$ cat config.mk
export PLATFORM = ihp-sg13g2
export DESIGN_NAME = tty_ctrl
export DESIGN_NICKNAME = d
export VERILOG_FILES = /design/src/rtl/tty_ctrl.sv
export SDC_FILE = /design/constraint.sdc
export NUM_CORES = 1
export LEC_CHECK = 0
export ABC_AREA = 0
export BUFFER_PORTS_ARGS = -buffer_cell sg13g2_buf_2
export CAP_MARGIN = 40
export CORE_UTILIZATION = 59
export DETAILED_ROUTE_END_ITERATION = 10
export PLACE_DENSITY = 0.82
export SLEW_MARGIN = 10
export SYNTH_ARGS = -nofsm -noshare
export SYNTH_HDL_FRONTEND = slang
export SYNTH_SLANG_ARGS = --single-unit
export TNS_END_PERCENT = 5
$ cat constraint.sdc
create_clock -name clk_50mhz -period 1.9 [get_ports clk_50mhz]
set_clock_uncertainty 0.05 [all_clocks]
set_input_delay 0.19 -clock clk_50mhz [delete_from_list [all_inputs] [get_ports clk_50mhz]]
set_output_delay 0.19 -clock clk_50mhz [all_outputs]
set_load 0.1 [all_outputs]
$ cat src/rtl/tty_ctrl.sv
// tty_ctrl: CPU-bus terminal bridge with keyboard receive FIFO, status register and cursor-tracked video RAM writes.
// Optional macro TTY_ECHO_EN adds local echo of keystrokes to the screen through a one-entry pending register.
module tty_ctrl #(
  parameter int DATA_W = 32,
  parameter int FIFO_DEPTH = 16,
  parameter int COLS = 80,
  parameter int ROWS = 30,
  parameter int VADDR_W = 12
) (
  input  logic               clk_50mhz,
  input  logic               rst,
  input  logic               bus_addr,
  input  logic [DATA_W-1:0]  bus_wdata,
  output logic [DATA_W-1:0]  bus_rdata,
  input  logic               read,
  input  logic               write,
  input  logic [7:0]         kb_ascii,
  input  logic               kb_released,
  output logic               vm_write,
  output logic [VADDR_W-1:0] vm_addr,
  output logic [7:0]         vm_data,
  output logic               keypress
);
  localparam int AW = $clog2(FIFO_DEPTH);
  localparam int CW = $clog2(COLS);
  localparam int RW = $clog2(ROWS);
  localparam logic [CW-1:0] COL_MAX = CW'(COLS - 1);
  localparam logic [RW-1:0] ROW_MAX = RW'(ROWS - 1);

  logic [7:0] mem [FIFO_DEPTH];
  logic [AW-1:0] wr_ptr, rd_ptr;
  logic [AW:0] count;
  logic ovf, empty, full, pop, push_ok, ovf_set;
  logic [DATA_W-1:0] status;
  logic unused_wdata;

  assign unused_wdata = ^bus_wdata[DATA_W-1:8];
  assign empty = count == '0;
  assign full = count == (AW+1)'(FIFO_DEPTH);
  assign pop = read && !bus_addr && !empty;
  assign push_ok = kb_released && (!full || pop);
  assign ovf_set = kb_released && full && !pop;
  assign keypress = !empty;

  always_ff @(posedge clk_50mhz) begin
    if (rst) begin
      wr_ptr <= '0;
      rd_ptr <= '0;
      count <= '0;
      ovf <= 1'b0;
    end else begin
      wr_ptr <= push_ok ? wr_ptr + 1'b1 : wr_ptr;
      rd_ptr <= pop ? rd_ptr + 1'b1 : rd_ptr;
      count <= count + (AW+1)'(push_ok) - (AW+1)'(pop);
      ovf <= ovf_set || (ovf && !(read && bus_addr));
    end
  end

  always_ff @(posedge clk_50mhz)
    if (push_ok) mem[wr_ptr] <= kb_ascii;

  always_comb begin
    status = '0;
    status[15:8] = 8'(count);
    status[2:0] = {ovf, full, !empty};
    bus_rdata = !read ? '0 : bus_addr ? status : {{(DATA_W-8){1'b0}}, empty ? 8'h00 : mem[rd_ptr]};
  end

  logic cpu_wr, ch_v;
  logic [7:0] ch;
  assign cpu_wr = write && !bus_addr;

`ifdef TTY_ECHO_EN
  // A CPU write wins the cursor; a colliding keystroke waits one slot, newer keys replace it.
  logic pend_v;
  logic [7:0] pend;
  assign ch_v = cpu_wr || kb_released || pend_v;
  assign ch = cpu_wr ? bus_wdata[7:0] : kb_released ? kb_ascii : pend;

  always_ff @(posedge clk_50mhz) begin
    if (rst) begin
      pend_v <= 1'b0;
      pend <= 8'h00;
    end else begin
      pend_v <= cpu_wr ? (kb_released || pend_v) : 1'b0;
      pend <= (cpu_wr && kb_released) ? kb_ascii : pend;
    end
  end
`else
  assign ch_v = cpu_wr;
  assign ch = bus_wdata[7:0];
`endif

  logic [CW-1:0] col, col_n;
  logic [RW-1:0] row, row_n, row_inc;
  logic is_nl, is_bs, wr_n;
  logic [VADDR_W-1:0] addr_n;
  logic [7:0] data_n;

  assign is_nl = ch == 8'h0A || ch == 8'h0D;
  assign is_bs = ch == 8'h08;
  assign row_inc = row == ROW_MAX ? '0 : row + 1'b1;

  always_ff @(posedge clk_50mhz) begin
    if (rst) begin
      col <= '0;
      row <= '0;
      vm_write <= 1'b0;
      vm_addr <= '0;
      vm_data <= 8'h00;
    end else begin
      col <= col_n;
      row <= row_n;
      vm_write <= wr_n;
      vm_addr <= wr_n ? addr_n : vm_addr;
      vm_data <= wr_n ? data_n : vm_data;
    end
  end

  always_comb begin
    col_n = col;
    row_n = row;
    if (ch_v && is_nl) begin
      col_n = '0;
      row_n = row_inc;
    end else if (ch_v && is_bs) begin
      col_n = col == '0 ? col : col - 1'b1;
    end else if (ch_v) begin
      col_n = col == COL_MAX ? '0 : col + 1'b1;
      row_n = col == COL_MAX ? row_inc : row;
    end
  end

  // Backspace blanks the cell it moves onto, so its address uses the decremented column.
  always_comb begin
    wr_n = ch_v && !is_nl && !(is_bs && col == '0);
    data_n = is_bs ? 8'h20 : ch;
    addr_n = VADDR_W'(row) * VADDR_W'(COLS) + VADDR_W'(is_bs ? col - 1'b1 : col);
  end
endmodule

; After elaboration in Yosys (flattened, before gate mapping)
; Memory sizes are Yosys's and may differ from the RTL's. A register that Yosys moved wholly into a read port is not among the register bits.
; Cells that the tools add are included.
[word_totals]
elab_cells = 77
in_bits = 46
memories = 1
regBits = 47
ramBits = 128
output_inout_bits = 54
[op_classes]
n_mul = 1
eq_ne = 8
reduce_logical = 31
add_sub_neg = 9
n_mux = 18
[mem_list]
columns = memory, depth, word_bits, rd, rd_ports_with_merged_regs, wr, line_no
row1 = mem, 16, 8, 1, 1, 1, 30  ; logic [7:0] mem [FIFO_DEPTH];
[ops]
columns = operator, count
row1 = 7-bit 2-to-1 mux, 4
row2 = 13-bit 2-to-1 mux, 2
row3 = 5-bit 2-to-1 mux, 5
row4 = 8-bit by 4-bit == test with 1-bit output (second input constant), 3
row5 = 8-bit 2-to-1 mux, 2
row6 = 1-bit logical AND, 13
row7 = 12-bit adder, 1
row8 = 12-bit 2-to-1 mux, 1
row9 = 5-bit == test (second input constant), 2
row10 = 4-bit by 1-bit adder with 4-bit output (second input constant), 2
row11 = 5-bit by 3-bit multiplier with 8-bit output (second input constant), 1
row12 = 4-bit 2-to-1 mux, 2
row13 = 7-bit by 1-bit subtractor with 8-bit output (second input constant), 1
row14 = 7-bit by 1-bit adder with 7-bit output (second input constant), 1
row15 = 7-bit == test (second input constant), 1
row16 = 1-bit zero test, 7
row17 = 7-bit zero test, 1
row18 = 7-bit by 1-bit subtractor with 7-bit output (second input constant), 1
row19 = 2-bit nonzero test, 3
row20 = 5-bit by 1-bit adder with 5-bit output, 1
row21 = 5-bit by 1-bit adder with 5-bit output (second input constant), 1
row22 = 5-bit zero test, 1
row23 = 5-bit by 1-bit subtractor with 5-bit output, 1
row24 = 2-bit inequality test (second input constant), 2
row25 = 5 further kinds, 8

; Logic depth before layout (Yosys ltp)
; Gate-level depths: netlist of the first run.
[depth]
depth_word = 7
depth_mapped = 10
ltp_nobuf = 7

; Least setup slack after synthesis of the first run
; Ideal clock, no wire load.
[synth_timing]
kind = flip-flop to output port
startpoint = reg (tool-made name)
endpoint = out bus_rdata[0]
slack_ns = -0.309
t_arrival_ns = 1.969
required_ns = 1.660
n_path_buf = 2
path_stages_with_launch = 7
cell_sequence = dfrbpq_1 > buf_1 > buf_1 > mux4_1 > mux4_1 > nor2_1 > nor3_1
[synth_rtl]
columns = element, line_no
row1 = to (decl), 14  ; output logic [DATA_W-1:0] bus_rdata,

==> key figures, run 1 <==
Placed design
  – DP HPWL: 22.0 mm
  – GPL Wtd Cong: 0.460
  – PortBufs: 56
  – Dpl cells: 1072
  – Dpl ws: -0.0610 ns

Logic synthesis
  – Mean Syn Cell Area: 20.4 um^2
  – Synth Warn #: 1
  – Syn Std Cell Area: 17100 um^2
  – Mapped Cells: 836
  – Synth area leaders: dfrbpq_1 51%, mux2_1 15%, mux4_1 8.3%
  – Proportion of synthesized chip area in sequential cells: 51.4%
  – Proportion of netlist area held by the largest area contributor: 51.4%
  – Main synth FF type: dfrbpq_1
  – Netlist cell types: 35
  – Post-synth top area cell: dfrbpq_1
  – Yosys reg bits: 179

Timing
  – Final worst-path cycle share: 98.2%
  – Worst Hold Slack: 0.0244 ns
  – Final hold violation count: 0
  – Slew Viols, Final: 0
  – F_max: 0.536 GHz
  – RSZ-0062 raised after global routing: true
  – Max_slew headroom: 71.2%
  – Tmin final: 1.87 ns
  – Max-fanout violation count: 1
  – Worst setup margin: 0.0341 ns
  – Setup violations, final: 0
  – Worst-Margin Slew: 0.723 ns

Floorplan
  – Top-level I/O count: 100
  – Initial Utilization: 60.5%
  – Chip height: 205 um
  – CORE AREA: 28200 um^2
  – # Taps: 0
  – Die X: 205 um
  – FP Rows: 44
  – Die area: 42000 um^2

Layout
  – Most frequent cells in the layout: 179 x tiehi, 176 x dfrbpq_1, 137 x mux2_1
  – Nets@finish: 1182
  – Share of cells above drive strength 1: 12.4%
  – Non-Filler Instances: 1147
  – # diodes: 0
  – Multi-input logic area: 7330 um^2
  – Most common cell after layout, fill and taps aside: tiehi
  – Layout Area Growth over Synthesis: 22.2%
  – Register area: 8770 um^2
  – Filler Cell Count: 1118

Global route
  – First-pass GRT wire length: 48.6 mm
  – GRT Overall Usage: 10.1%
  – GR peak layer: Metal2
  – Metal4 Track Usage GR: 0.424%
  – Largest net degree at the start of global routing: 17
  – Vias in the first global route: 6947
  – Initial antenna violation count: 0
  – Metal2 global-route usage: 26.5%
  – GR Overflow Total: 0
  – GRT Metal3 Usage: 14.7%

Clocking
  – Setup Fix Bufs, Post-CTS: 0
  – Num CTS Buffers: 49
  – CTS H-tree depth: 5
  – CTS sink count: 179
  – Clk Latency, worst-skew pair: 0.37 ns
  – Clock Tree Buf Depth: 3
  – Clock-pin slew on the worst setup and hold paths: 0.03 ns
  – Clock Root Buffer: buf_8
  – CTS tree: built

Drt
  – WL Metal2: 17.2 mm
  – Residual DRC count: 0
  – Remaining antenna violation count after routing: 0
  – Drt via density: 5.84
  – Routed Wire Length: 31.1 mm
  – Routed Metal3 length: 12.9 mm
  – Metal4 wire length: 1.06 mm
  – Initial DRC count: 378
  – Drt pass-1 iters: 5
  – Mean routed wirelength per cell: 27.1 um
  – Vias: 6697

Worst setup path
  – Worst Setup Start Kind: register
  – Critical path class: register to output pin
  – Critical-path cell list: buf_2 -> mux4_1 -> mux4_1 -> inv_1 -> o21ai_1 -> buf_16
  – Worst path required time: 1.66 ns
  – Crit. End Element: output pin
  – Crit Path Max Fanout: 8
  – Max stage delay on crit path: 0.30 ns
  – Crit-path most repeated cell: mux4_1
  – Slowest CP cell: dfrbpq_2
  – Worst path arrival time: 1.63 ns

Power
  – Pleak: 619 nW
  – Power per cell area: 510 nW/um^2
  – Max IR drop VDD: 0.00638 V
  – Total power: 10.6 mW

Outcome
  – Violated checks: fanout limit
  – Status: finished with violations

Worst hold path
  – Hold Path Class: input pin to register

Job
  – Max-cap violations: 0
==> layer usage <==
layer	vias up	part of all wire (%)
Metal1	3497	-
Metal4	2	3.4
Metal2	3044	55
Metal3	154	41
Metal5	-	0.0096
==> flip-flops by register name, indices dropped and copies added (netlist names), named ones only <==
| signal | count |
|---|---|
| ovf | 1 |
| vm_data | 8 |
| wr_ptr | 4 |
| mem | 128 |
| vm_addr | 12 |
| vm_write | 1 |
| row | 5 |
| col | 7 |
| count | 5 |
| rd_ptr | 4 |
==> kinds of logic after synthesis <==
family | count (synthesis) | synth area share [%]
DFF | 179 | 51.4
muxes | 174 | 22.8
other | 2 | 0.0851
and+or+nand+nor | 243 | 12.4
buffers and inverters | 123 | 5.76
AOI/OAI and AO/OA | 87 | 5.11
xor gates and xnor gates | 28 | 2.38
==> final timing paths <==
path	from	endpoint	slack, ns	cells after the start
worst max-delay path	register	bus_rdata[1]	0.03	6
worst min-delay path	bus_wdata[0]	vm_data[0]	0.02	3
worst min register to register	vm_addr[8]	vm_addr[8]	0.24	2
worst max register to register	count[3]	mem[15][6]	0.18	6
==> synth_stat cells (9+ instances only) <==
library cell,n
dfrbpq_1,179
nor2_1,69
and2_1,11
nor2b_1,10
inv_1,17
o21ai_1,31
nand3_1,19
buf_1,73
xnor2_1,21
nor3_1,22
a21o_1,9
nand2_1,55
buf_2,29
a21oi_1,35
mux4_1,37
nand2b_1,13
mux2_1,137
==> timing repair <==
action	in CTS	in global routing
cloned	0	0
endpoints found under the hold margin	18	0
resized for setup	10	10
hold buffers	13	0
endpoints found under the setup margin	8	15
==> worst max-delay path: cells and delay by family, from the launching register on <==
family | cells | cell delay, ns
mux | 2 | 0.35
flops | 1 | 0.30
buf+inv | 3 | 0.39
compound gates | 1 | 0.21
==> power breakdown <==
group	total (mW)	internal, mW	switching [mW]
combinational	1.17	0.546	0.624
clock	3.74	2.52	1.22
sequential	5.73	5.59	0.147
==> area by class of cell <==
class                           instances  share of cell area (%)
Sequential cell                       179                    42.1
Multi-Input combinational cell        532                    35.1
Timing Repair Buffer                  159                    7.90
Clock buffer                           49                    7.21
Tie cell                              198                    6.89
Inverter                               17                   0.444
Clock inverter                         13                   0.339
==> through the flow <==
stage | instance area [um^2] | util, % | TNS (ns)
2_1_floorplan | 18500 | - | -0.346
5_1_grt | 20900 | 74.0 | -0.142
3_3_place_gp | 19000 | 67.4 | 0
4_1_cts | 20800 | 73.8 | -0.0443
3_5_place_dp | 19000 | 67.4 | -0.441
6_report | 20900 | 74.0 | 0
Power figures use the tool's default switching activity.
==> inputs of run 2 (changes only) <==
--- a/config.mk
+++ b/config.mk
@@ -10,7 +10,8 @@
 export CAP_MARGIN = 40
 export CORE_UTILIZATION = 59
 export DETAILED_ROUTE_END_ITERATION = 10
-export PLACE_DENSITY = 0.82
+export PLACE_DENSITY_LB_ADDON = 0.25
+export SETUP_SLACK_MARGIN = 0.05
 export SLEW_MARGIN = 10
 export SYNTH_ARGS = -nofsm -noshare
 export SYNTH_HDL_FRONTEND = slang
==> run 2 against run 1 <==
Largest power group unchanged; cell count about the same; design area is 0.52% higher; wire length down 3.8%; setup slack gained 0.047 ns; critical path type unchanged; via count is 2.4% lower; the flow still finishes with violations (fanout limit); sequential power about the same.
==> key figures, run 2 (same netlist as run 1, synthesis figures left out) <==
Outcome
  – Status: finished with violations (unchanged)
  – Violated checks: fanout limit (unchanged)

Floorplan
  – Chip height: 205 um (unchanged)
  – Die area: 42000 um^2 (unchanged)
  – CORE AREA: 28200 um^2 (unchanged)
  – # Taps: 0 (unchanged)
  – Die X: 205 um (unchanged)
  – FP Rows: 44 (unchanged)
  – Initial Utilization: 60.5% (unchanged)
  – Top-level I/O count: 100 (unchanged)

Clocking
  – CTS sink count: 179 (unchanged)
  – Clock-pin slew on the worst setup and hold paths: 0.03 ns (about the same)
  – Clk Latency, worst-skew pair: 0.37 ns (about the same)
  – CTS H-tree depth: 5 (unchanged)
  – Clock Tree Buf Depth: 3 (unchanged)
  – CTS tree: built (unchanged)
  – Num CTS Buffers: 49 (unchanged)
  – Clock Root Buffer: buf_8 (unchanged)

Layout
  – Most common cell after layout, fill and taps aside: tiehi (unchanged)
  – Nets@finish: 1181 (was 1182)
  – Max reg flops: 128 (unchanged)
  – Layout Area Growth over Synthesis: 22.9% (was 22.2%)
  – Most flops, register: mem (unchanged)
  – Filler Cell Count: 1135 (was 1118)
  – Most frequent cells in the layout: 179 x tiehi, 177 x dfrbpq_1, 137 x mux2_1 (was 179 x tiehi, 176 x dfrbpq_1, 137 x mux2_1)
  – Share of cells above drive strength 1: 12.5% (was 12.4%)
  – Final non-filler cell area: 21000 um^2 (was 20900 um^2)
  – Regs by FF count: mem (128), vm_addr (12), vm_data (8) (unchanged)
  – # diodes: 0 (unchanged)
  – Final core utilization: 74.4% (was 74.0%)

Drt
  – Vias: 6534 (was 6697)
  – Drt via density: 5.70 (was 5.84)
  – Residual DRC count: 0 (unchanged)
  – Mean routed wirelength per cell: 26.1 um (was 27.1 um)
  – Drt pass-1 iters: 4 (was 5)
  – Initial DRC count: 331 (was 378)
  – Remaining antenna violation count after routing: 0 (unchanged)
  – Routed Wire Length: 29.9 mm (was 31.1 mm)

Worst hold path
  – Hold depth: 4 (was 3)
  – Hold Path Class: input pin to register (unchanged)
  – Min-delay src: rst (was bus_wdata[0])
  – Worst Hold Endpoint: vm_addr[10] (was vm_data[0])

Timing
  – Max_slew headroom: 73.2% (was 71.2%)
  – Final hold violation count: 0 (unchanged)
  – Final worst-path cycle share: 95.8% (was 98.2%)
  – RSZ-0062 raised after global routing: true (unchanged)
  – Worst setup margin: 0.0807 ns (was 0.0341 ns)
  – Tmin final: 1.82 ns (was 1.87 ns)
  – Worst-Margin Slew: 0.673 ns (was 0.723 ns)
  – Setup violations, final: 0 (unchanged)
  – Worst Hold Slack: 0.0737 ns (was 0.0244 ns)
  – Max-fanout violation count: 1 (unchanged)
  – Slew Viols, Final: 0 (unchanged)
  – F_max: 0.550 GHz (was 0.536 GHz)

Power
  – Max IR drop VDD: 0.00600 V (was 0.00638 V)
  – Pleak: 607 nW (was 619 nW)
  – Power per cell area: 507 nW/um^2 (was 510 nW/um^2)

Placed design
  – DP HPWL: 21.6 mm (was 22.0 mm)
  – Area after DPL: 19100 um^2 (was 19000 um^2)
  – PortBufs: 56 (unchanged)
  – Dpl ws: -0.0404 ns (was -0.0610 ns)
  – GPL Wtd Cong: 0.481 (was 0.460)

Global route
  – Metal4 Track Usage GR: 0% (was 0.424%)
  – GR Overflow Total: 0 (unchanged)
  – GRT Overall Usage: 9.72% (was 10.1%)
  – GRT Metal3 Usage: 15.1% (was 14.7%)
  – Metal2 global-route usage: 24.8% (was 26.5%)
  – GR peak layer: Metal2 (unchanged)
  – Vias in the first global route: 6782 (was 6947)
  – Initial antenna violation count: 0 (unchanged)
  – Largest net degree at the start of global routing: 17 (unchanged)
  – First-pass GRT wire length: 46.7 mm (was 48.6 mm)

Worst setup path
  – Critical-path cell list: buf_2 -> mux4_1 -> mux4_1 -> inv_1 -> o21ai_1 -> buf_16 (unchanged)
  – R2r setup slk: 0.21 ns (was 0.18 ns)
  – Worst path required time: 1.66 ns (about the same)
  – Worst path arrival time: 1.58 ns (was 1.63 ns)
  – Slowest CP cell: dfrbpq_2 (unchanged)
  – Max stage delay on crit path: 0.26 ns (was 0.30 ns)
  – Crit Path Max Fanout: 8 (unchanged)
  – R2R depth: 7 (was 6)
  – Crit. End Element: output pin (unchanged)
  – Worst Setup Start Kind: register (unchanged)
  – R2R Path End: mem[5][2] (was mem[15][6])
  – Reg-to-Reg Start: count[2] (was count[3])
  – Crit-path most repeated cell: mux4_1 (unchanged)
  – Critical path class: register to output pin (unchanged)

Job
  – Max-cap violations: 0 (unchanged)
## run 2: cell count changes in the layout (fill, tap and decap cells not counted), sizes merged
cell,previous run,this run
buf,195,193
dlygate4sd3,13,14
## run 2: worst max path at each step
stage,cells past startpoint,from,slack (ns),to
global placement,7,bus_addr,-0.05,mem[1][1]
finish,6,register,0.08,bus_rdata[1]
global route,6,register,-0.04,bus_rdata[1]
detailed placement,7,bus_addr,-0.04,mem[1][2]
CTS,6,register,0.03,bus_rdata[1]
floorplan,6,register,-0.13,bus_rdata[1]
## run 2: power by group
group	switching [mW]	internal [mW]	total, mW
sequential	0.138	5.59	5.72
clock	1.21	2.52	3.73
combinational	0.604	0.560	1.16
## run 2: worst max-delay path, delay by kind of cell (launching register included)
family | cells | cell delay (ns)
AOI/OAI and AO/OA | 1 | 0.20
DFF | 1 | 0.26
buffers and inverters | 3 | 0.40
muxes | 2 | 0.34
## run 2: layout make-up
cell class | count | area, um^2 | share of cell area [%]
clock inverter | 13 | 70.8 | 0.338
clock buffer | 49 | 1500 | 7.18
multi-input combinational | 532 | 7360 | 35.1
sequential | 179 | 8770 | 41.9
inverter | 17 | 92.5 | 0.441
timing repair buffer | 158 | 1730 | 8.24
tie | 198 | 1440 | 6.86
## run 2: layer usage
| layer | up-vias | wire length (um) | share of wire, % |
|---|---|---|---|
| Metal5 | - | 0 | 0 |
| Metal4 | 0 | 705 | 2.4 |
| Metal2 | 2953 | 16200 | 54 |
| Metal1 | 3494 | - | - |
| Metal3 | 87 | 13000 | 44 |
## run 2: metrics by stage
step	TNS, ns	std cells	total power [mW]
2_1_floorplan	-0.346	1032	6.62
3_3_place_gp	-0.398	1070	6.86
3_5_place_dp	-0.300	1070	6.88
4_1_cts	0	1146	10.6
5_1_grt	-0.104	1146	10.9
6_report	0	1146	10.6
## run 2: what timing repair did
item	CTS	global route
hold buffers	14	0
pin swaps	1	0
endpoints found under the setup margin	8	31
setup buffers	0	0
hold endpoints to repair	24	0
resized for setup	9	10
==> inputs of run 3 (changes only) <==
--- a/config.mk
+++ b/config.mk
@@ -8,7 +8,8 @@
 export ABC_AREA = 0
 export BUFFER_PORTS_ARGS = -buffer_cell sg13g2_buf_2
 export CAP_MARGIN = 40
-export CORE_UTILIZATION = 59
+export CORE_UTILIZATION = 60
+export CTS_BUF_LIST = sg13g2_buf_2
 export DETAILED_ROUTE_END_ITERATION = 10
 export PLACE_DENSITY_LB_ADDON = 0.25
 export SETUP_SLACK_MARGIN = 0.05
==> run 3 against run 2 <==
Cell count grew 1.0%; critical endpoint is now bus_rdata[5]; non-clock buffer count up 12; critical path depth stayed put; core utilization shrank 2.4 points; flip-flop and latch count unchanged; count of clock-buffer cells in the layout unchanged; the run still ends with fanout limit unresolved; maximum frequency increased by 2.5%.
==> key figures, run 3 (same netlist as run 1, synthesis figures left out) <==
Power
  – Clk pwr share: 17.0% (was 35.1%)
  – Sequential power share: 68.8% (was 53.9%)
  – Max IR drop VDD: 0.00375 V (was 0.00600 V)
  – Power share of the combinational group: 14.2% (was 11.0%)
  – Power per cell area: 410 nW/um^2 (was 507 nW/um^2)
  – Sw frac: 19.6% (was 18.4%)
  – Switch Pwr: 1.62 mW (was 1.95 mW)
  – Internal: 6.63 mW (was 8.66 mW)
  – Pleak: 611 nW (was 607 nW)

Worst setup path
  – WP buf/inv: 3 (unchanged)
  – Worst path arrival time: 1.54 ns (was 1.58 ns)
  – Critical Path Stages: 6 (unchanged)
  – Critical path's top delay family: multiplexers (was buffers and inverters)
  – Critical path class: register to output pin (unchanged)
  – Max stage delay on crit path: 0.24 ns (was 0.26 ns)
  – Crit Path Max Fanout: 8 (unchanged)
  – Worst path required time: 1.66 ns (about the same)
  – Reg-to-Reg Start: col[1] (was count[2])
  – R2R depth: 8 (was 7)
  – Worst Setup Start Kind: register (unchanged)
  – Critical-path cell list: buf_16 -> buf_4 -> mux4_1 -> mux4_1 -> nor2b_1 -> buf_8 (was buf_2 -> mux4_1 -> mux4_1 -> inv_1 -> o21ai_1 -> buf_16)
  – Slowest CP cell: dfrbpq_2 (unchanged)
  – Crit. End Element: output pin (unchanged)
  – Crit-path most repeated cell: mux4_1 (unchanged)

Drt
  – Residual DRC count: 0 (unchanged)
  – Drt via density: 5.69 (was 5.70)
  – Remaining antenna violation count after routing: 0 (unchanged)
  – Mean routed wirelength per cell: 25.1 um (was 26.1 um)
  – Vias: 6591 (was 6534)
  – Drt pass-1 iters: 4 (unchanged)
  – Initial DRC count: 310 (was 331)
  – Routed Wire Length: 29.1 mm (was 29.9 mm)

Placed design
  – PortBufs: 56 (unchanged)
  – GPL Wtd Cong: 0.522 (was 0.481)
  – Dpl cells: 1072 (was 1070)
  – DP HPWL: 21.7 mm (was 21.6 mm)
  – Dpl ws: 0.128 ns (was -0.0404 ns)

Layout
  – Regs by FF count: mem (128), vm_addr (12), vm_data (8) (unchanged)
  – # diodes: 0 (unchanged)
  – Layout Area Growth over Synthesis: 17.9% (was 22.9%)
  – Most frequent cells in the layout: 179 x tiehi, 173 x dfrbpq_1, 137 x mux2_1 (was 179 x tiehi, 177 x dfrbpq_1, 137 x mux2_1)
  – Most common cell after layout, fill and taps aside: tiehi (unchanged)
  – Max reg flops: 128 (unchanged)
  – Non-Filler Instances: 1158 (was 1146)
  – Most flops, register: mem (unchanged)
  – Nets@finish: 1193 (was 1181)
  – Share of cells above drive strength 1: 13.5% (was 12.5%)

Clocking
  – Clock-pin slew on the worst setup and hold paths: 0.07 ns (was 0.03 ns)
  – Clock Tree Buf Depth: 3 (unchanged)
  – CTS tree: built (unchanged)
  – CTS sink count: 179 (unchanged)
  – Num CTS Buffers: 49 (unchanged)
  – Clock Root Buffer: buf_2 (was buf_8)
  – Clk Latency, worst-skew pair: 0.46 ns (was 0.37 ns)
  – CTS H-tree depth: 5 (unchanged)

Floorplan
  – FP Rows: 44 (unchanged)
  – Die X: 204 um (was 205 um)
  – Initial Utilization: 61.1% (was 60.5%)
  – Top-level I/O count: 100 (unchanged)
  – Chip height: 204 um (was 205 um)
  – CORE AREA: 27900 um^2 (was 28200 um^2)
  – Die area: 41500 um^2 (was 42000 um^2)
  – # Taps: 0 (unchanged)

Timing
  – RSZ-0062 raised after global routing: true (unchanged)
  – Final hold violation count: 0 (unchanged)
  – Slew Viols, Final: 0 (unchanged)
  – Worst-Margin Slew: 0.606 ns (was 0.673 ns)
  – Max-fanout violation count: 1 (unchanged)
  – Setup violations, final: 0 (unchanged)
  – Tmin final: 1.78 ns (was 1.82 ns)
  – Worst setup margin: 0.124 ns (was 0.0807 ns)
  – F_max: 0.563 GHz (was 0.550 GHz)
  – Final worst-path cycle share: 93.4% (was 95.8%)
  – Max_slew headroom: 75.8% (was 73.2%)

Worst hold path
  – Min-delay src: read (was rst)
  – Hold Path Class: input pin to register (unchanged)
  – Hold depth: 6 (was 4)

Global route
  – GR Overflow Total: 0 (unchanged)
  – Largest net degree at the start of global routing: 17 (unchanged)
  – First-pass GRT wire length: 45.5 mm (was 46.7 mm)
  – Initial antenna violation count: 0 (unchanged)
  – GRT Overall Usage: 9.42% (was 9.72%)
  – Vias in the first global route: 6923 (was 6782)

Outcome
  – Violated checks: fanout limit (unchanged)
  – Status: finished with violations (unchanged)

Job
  – Max-cap violations: 0 (unchanged)
run 3: cell count changes in the layout (fill, tap and decap cells not counted), sizes merged:
cell,change
dlygate4sd3,+5
buf,+7
run 3: path summary, 6_finish.rpt:
kind | end | slack (ns)
worst max-delay path | bus_rdata[5] | 0.12
worst min-delay path | rd_ptr[1] | 0.13
worst max register to register | vm_addr[10] | 0.23
worst min register to register | vm_addr[4] | 0.25
run 3: what timing repair did:
action                                 CTS  global route
resized for setup                       17            28
hold buffers                            18             1
setup endpoints to repair                8             8
pin swaps                                0             5
endpoints found under the hold margin   31             1
setup buffers                            5             0
run 3: stage by stage:
step	TNS [ns]	hold WS (ns)	util, %	cell area (um^2)	total power [mW]
after global routing	-0.00987	0.0872	72.0	20100	8.51
after floorplan	-0.346	0.233	-	18500	6.62
final	0	0.135	72.0	20100	8.26
after CTS	0	0.0230	71.3	19900	8.23
after detailed placement	0	0.234	67.9	19000	6.86
after global placement	0	0.232	67.9	19000	6.83
run 3: area by class of cell:
cell class,count,area [um^2]
Fill cell,1207,7820
Timing Repair Buffer,170,1960
Inverter,17,92.5
Clock inverter,13,70.8
Clock buffer,49,445
Sequential cell,179,8780
Multi-Input combinational cell,532,7340
Tie cell,198,1440
run 3: metal layers:
layer / global-route usage, % / up-vias / share of wire, % / wire length, um
Metal5: 0 / - / 0 / 0
Metal4: 0.0429 / 0 / 3.0 / 869
Metal1: - / 3500 / - / -
Metal2: 24.5 / 2950 / 54 / 15800
Metal3: 14.2 / 141 / 43 / 12400
run 3: worst min-delay path, stage by stage:
cell and delay (ns):
buf_2 0.07, nand2b_1 0.08, nor2_1 0.09, nand2_1 0.06, xor2_1 0.08, nor2_1 0.04
run 3: power groups by stage:
| stage | Combinational (mW) | Sequential [mW] | Clock [mW] |
|---|---|---|---|
| 5_1_grt | 1.25 | 5.69 | 1.57 |
| 4_1_cts | 1.14 | 5.67 | 1.42 |
| 6_report | 1.17 | 5.68 | 1.40 |
| 2_1_floorplan | 0.853 | 5.77 | 0 |
| 3_3_place_gp | 1.07 | 5.76 | 0 |
| 3_5_place_dp | 1.08 | 5.78 | 0 |
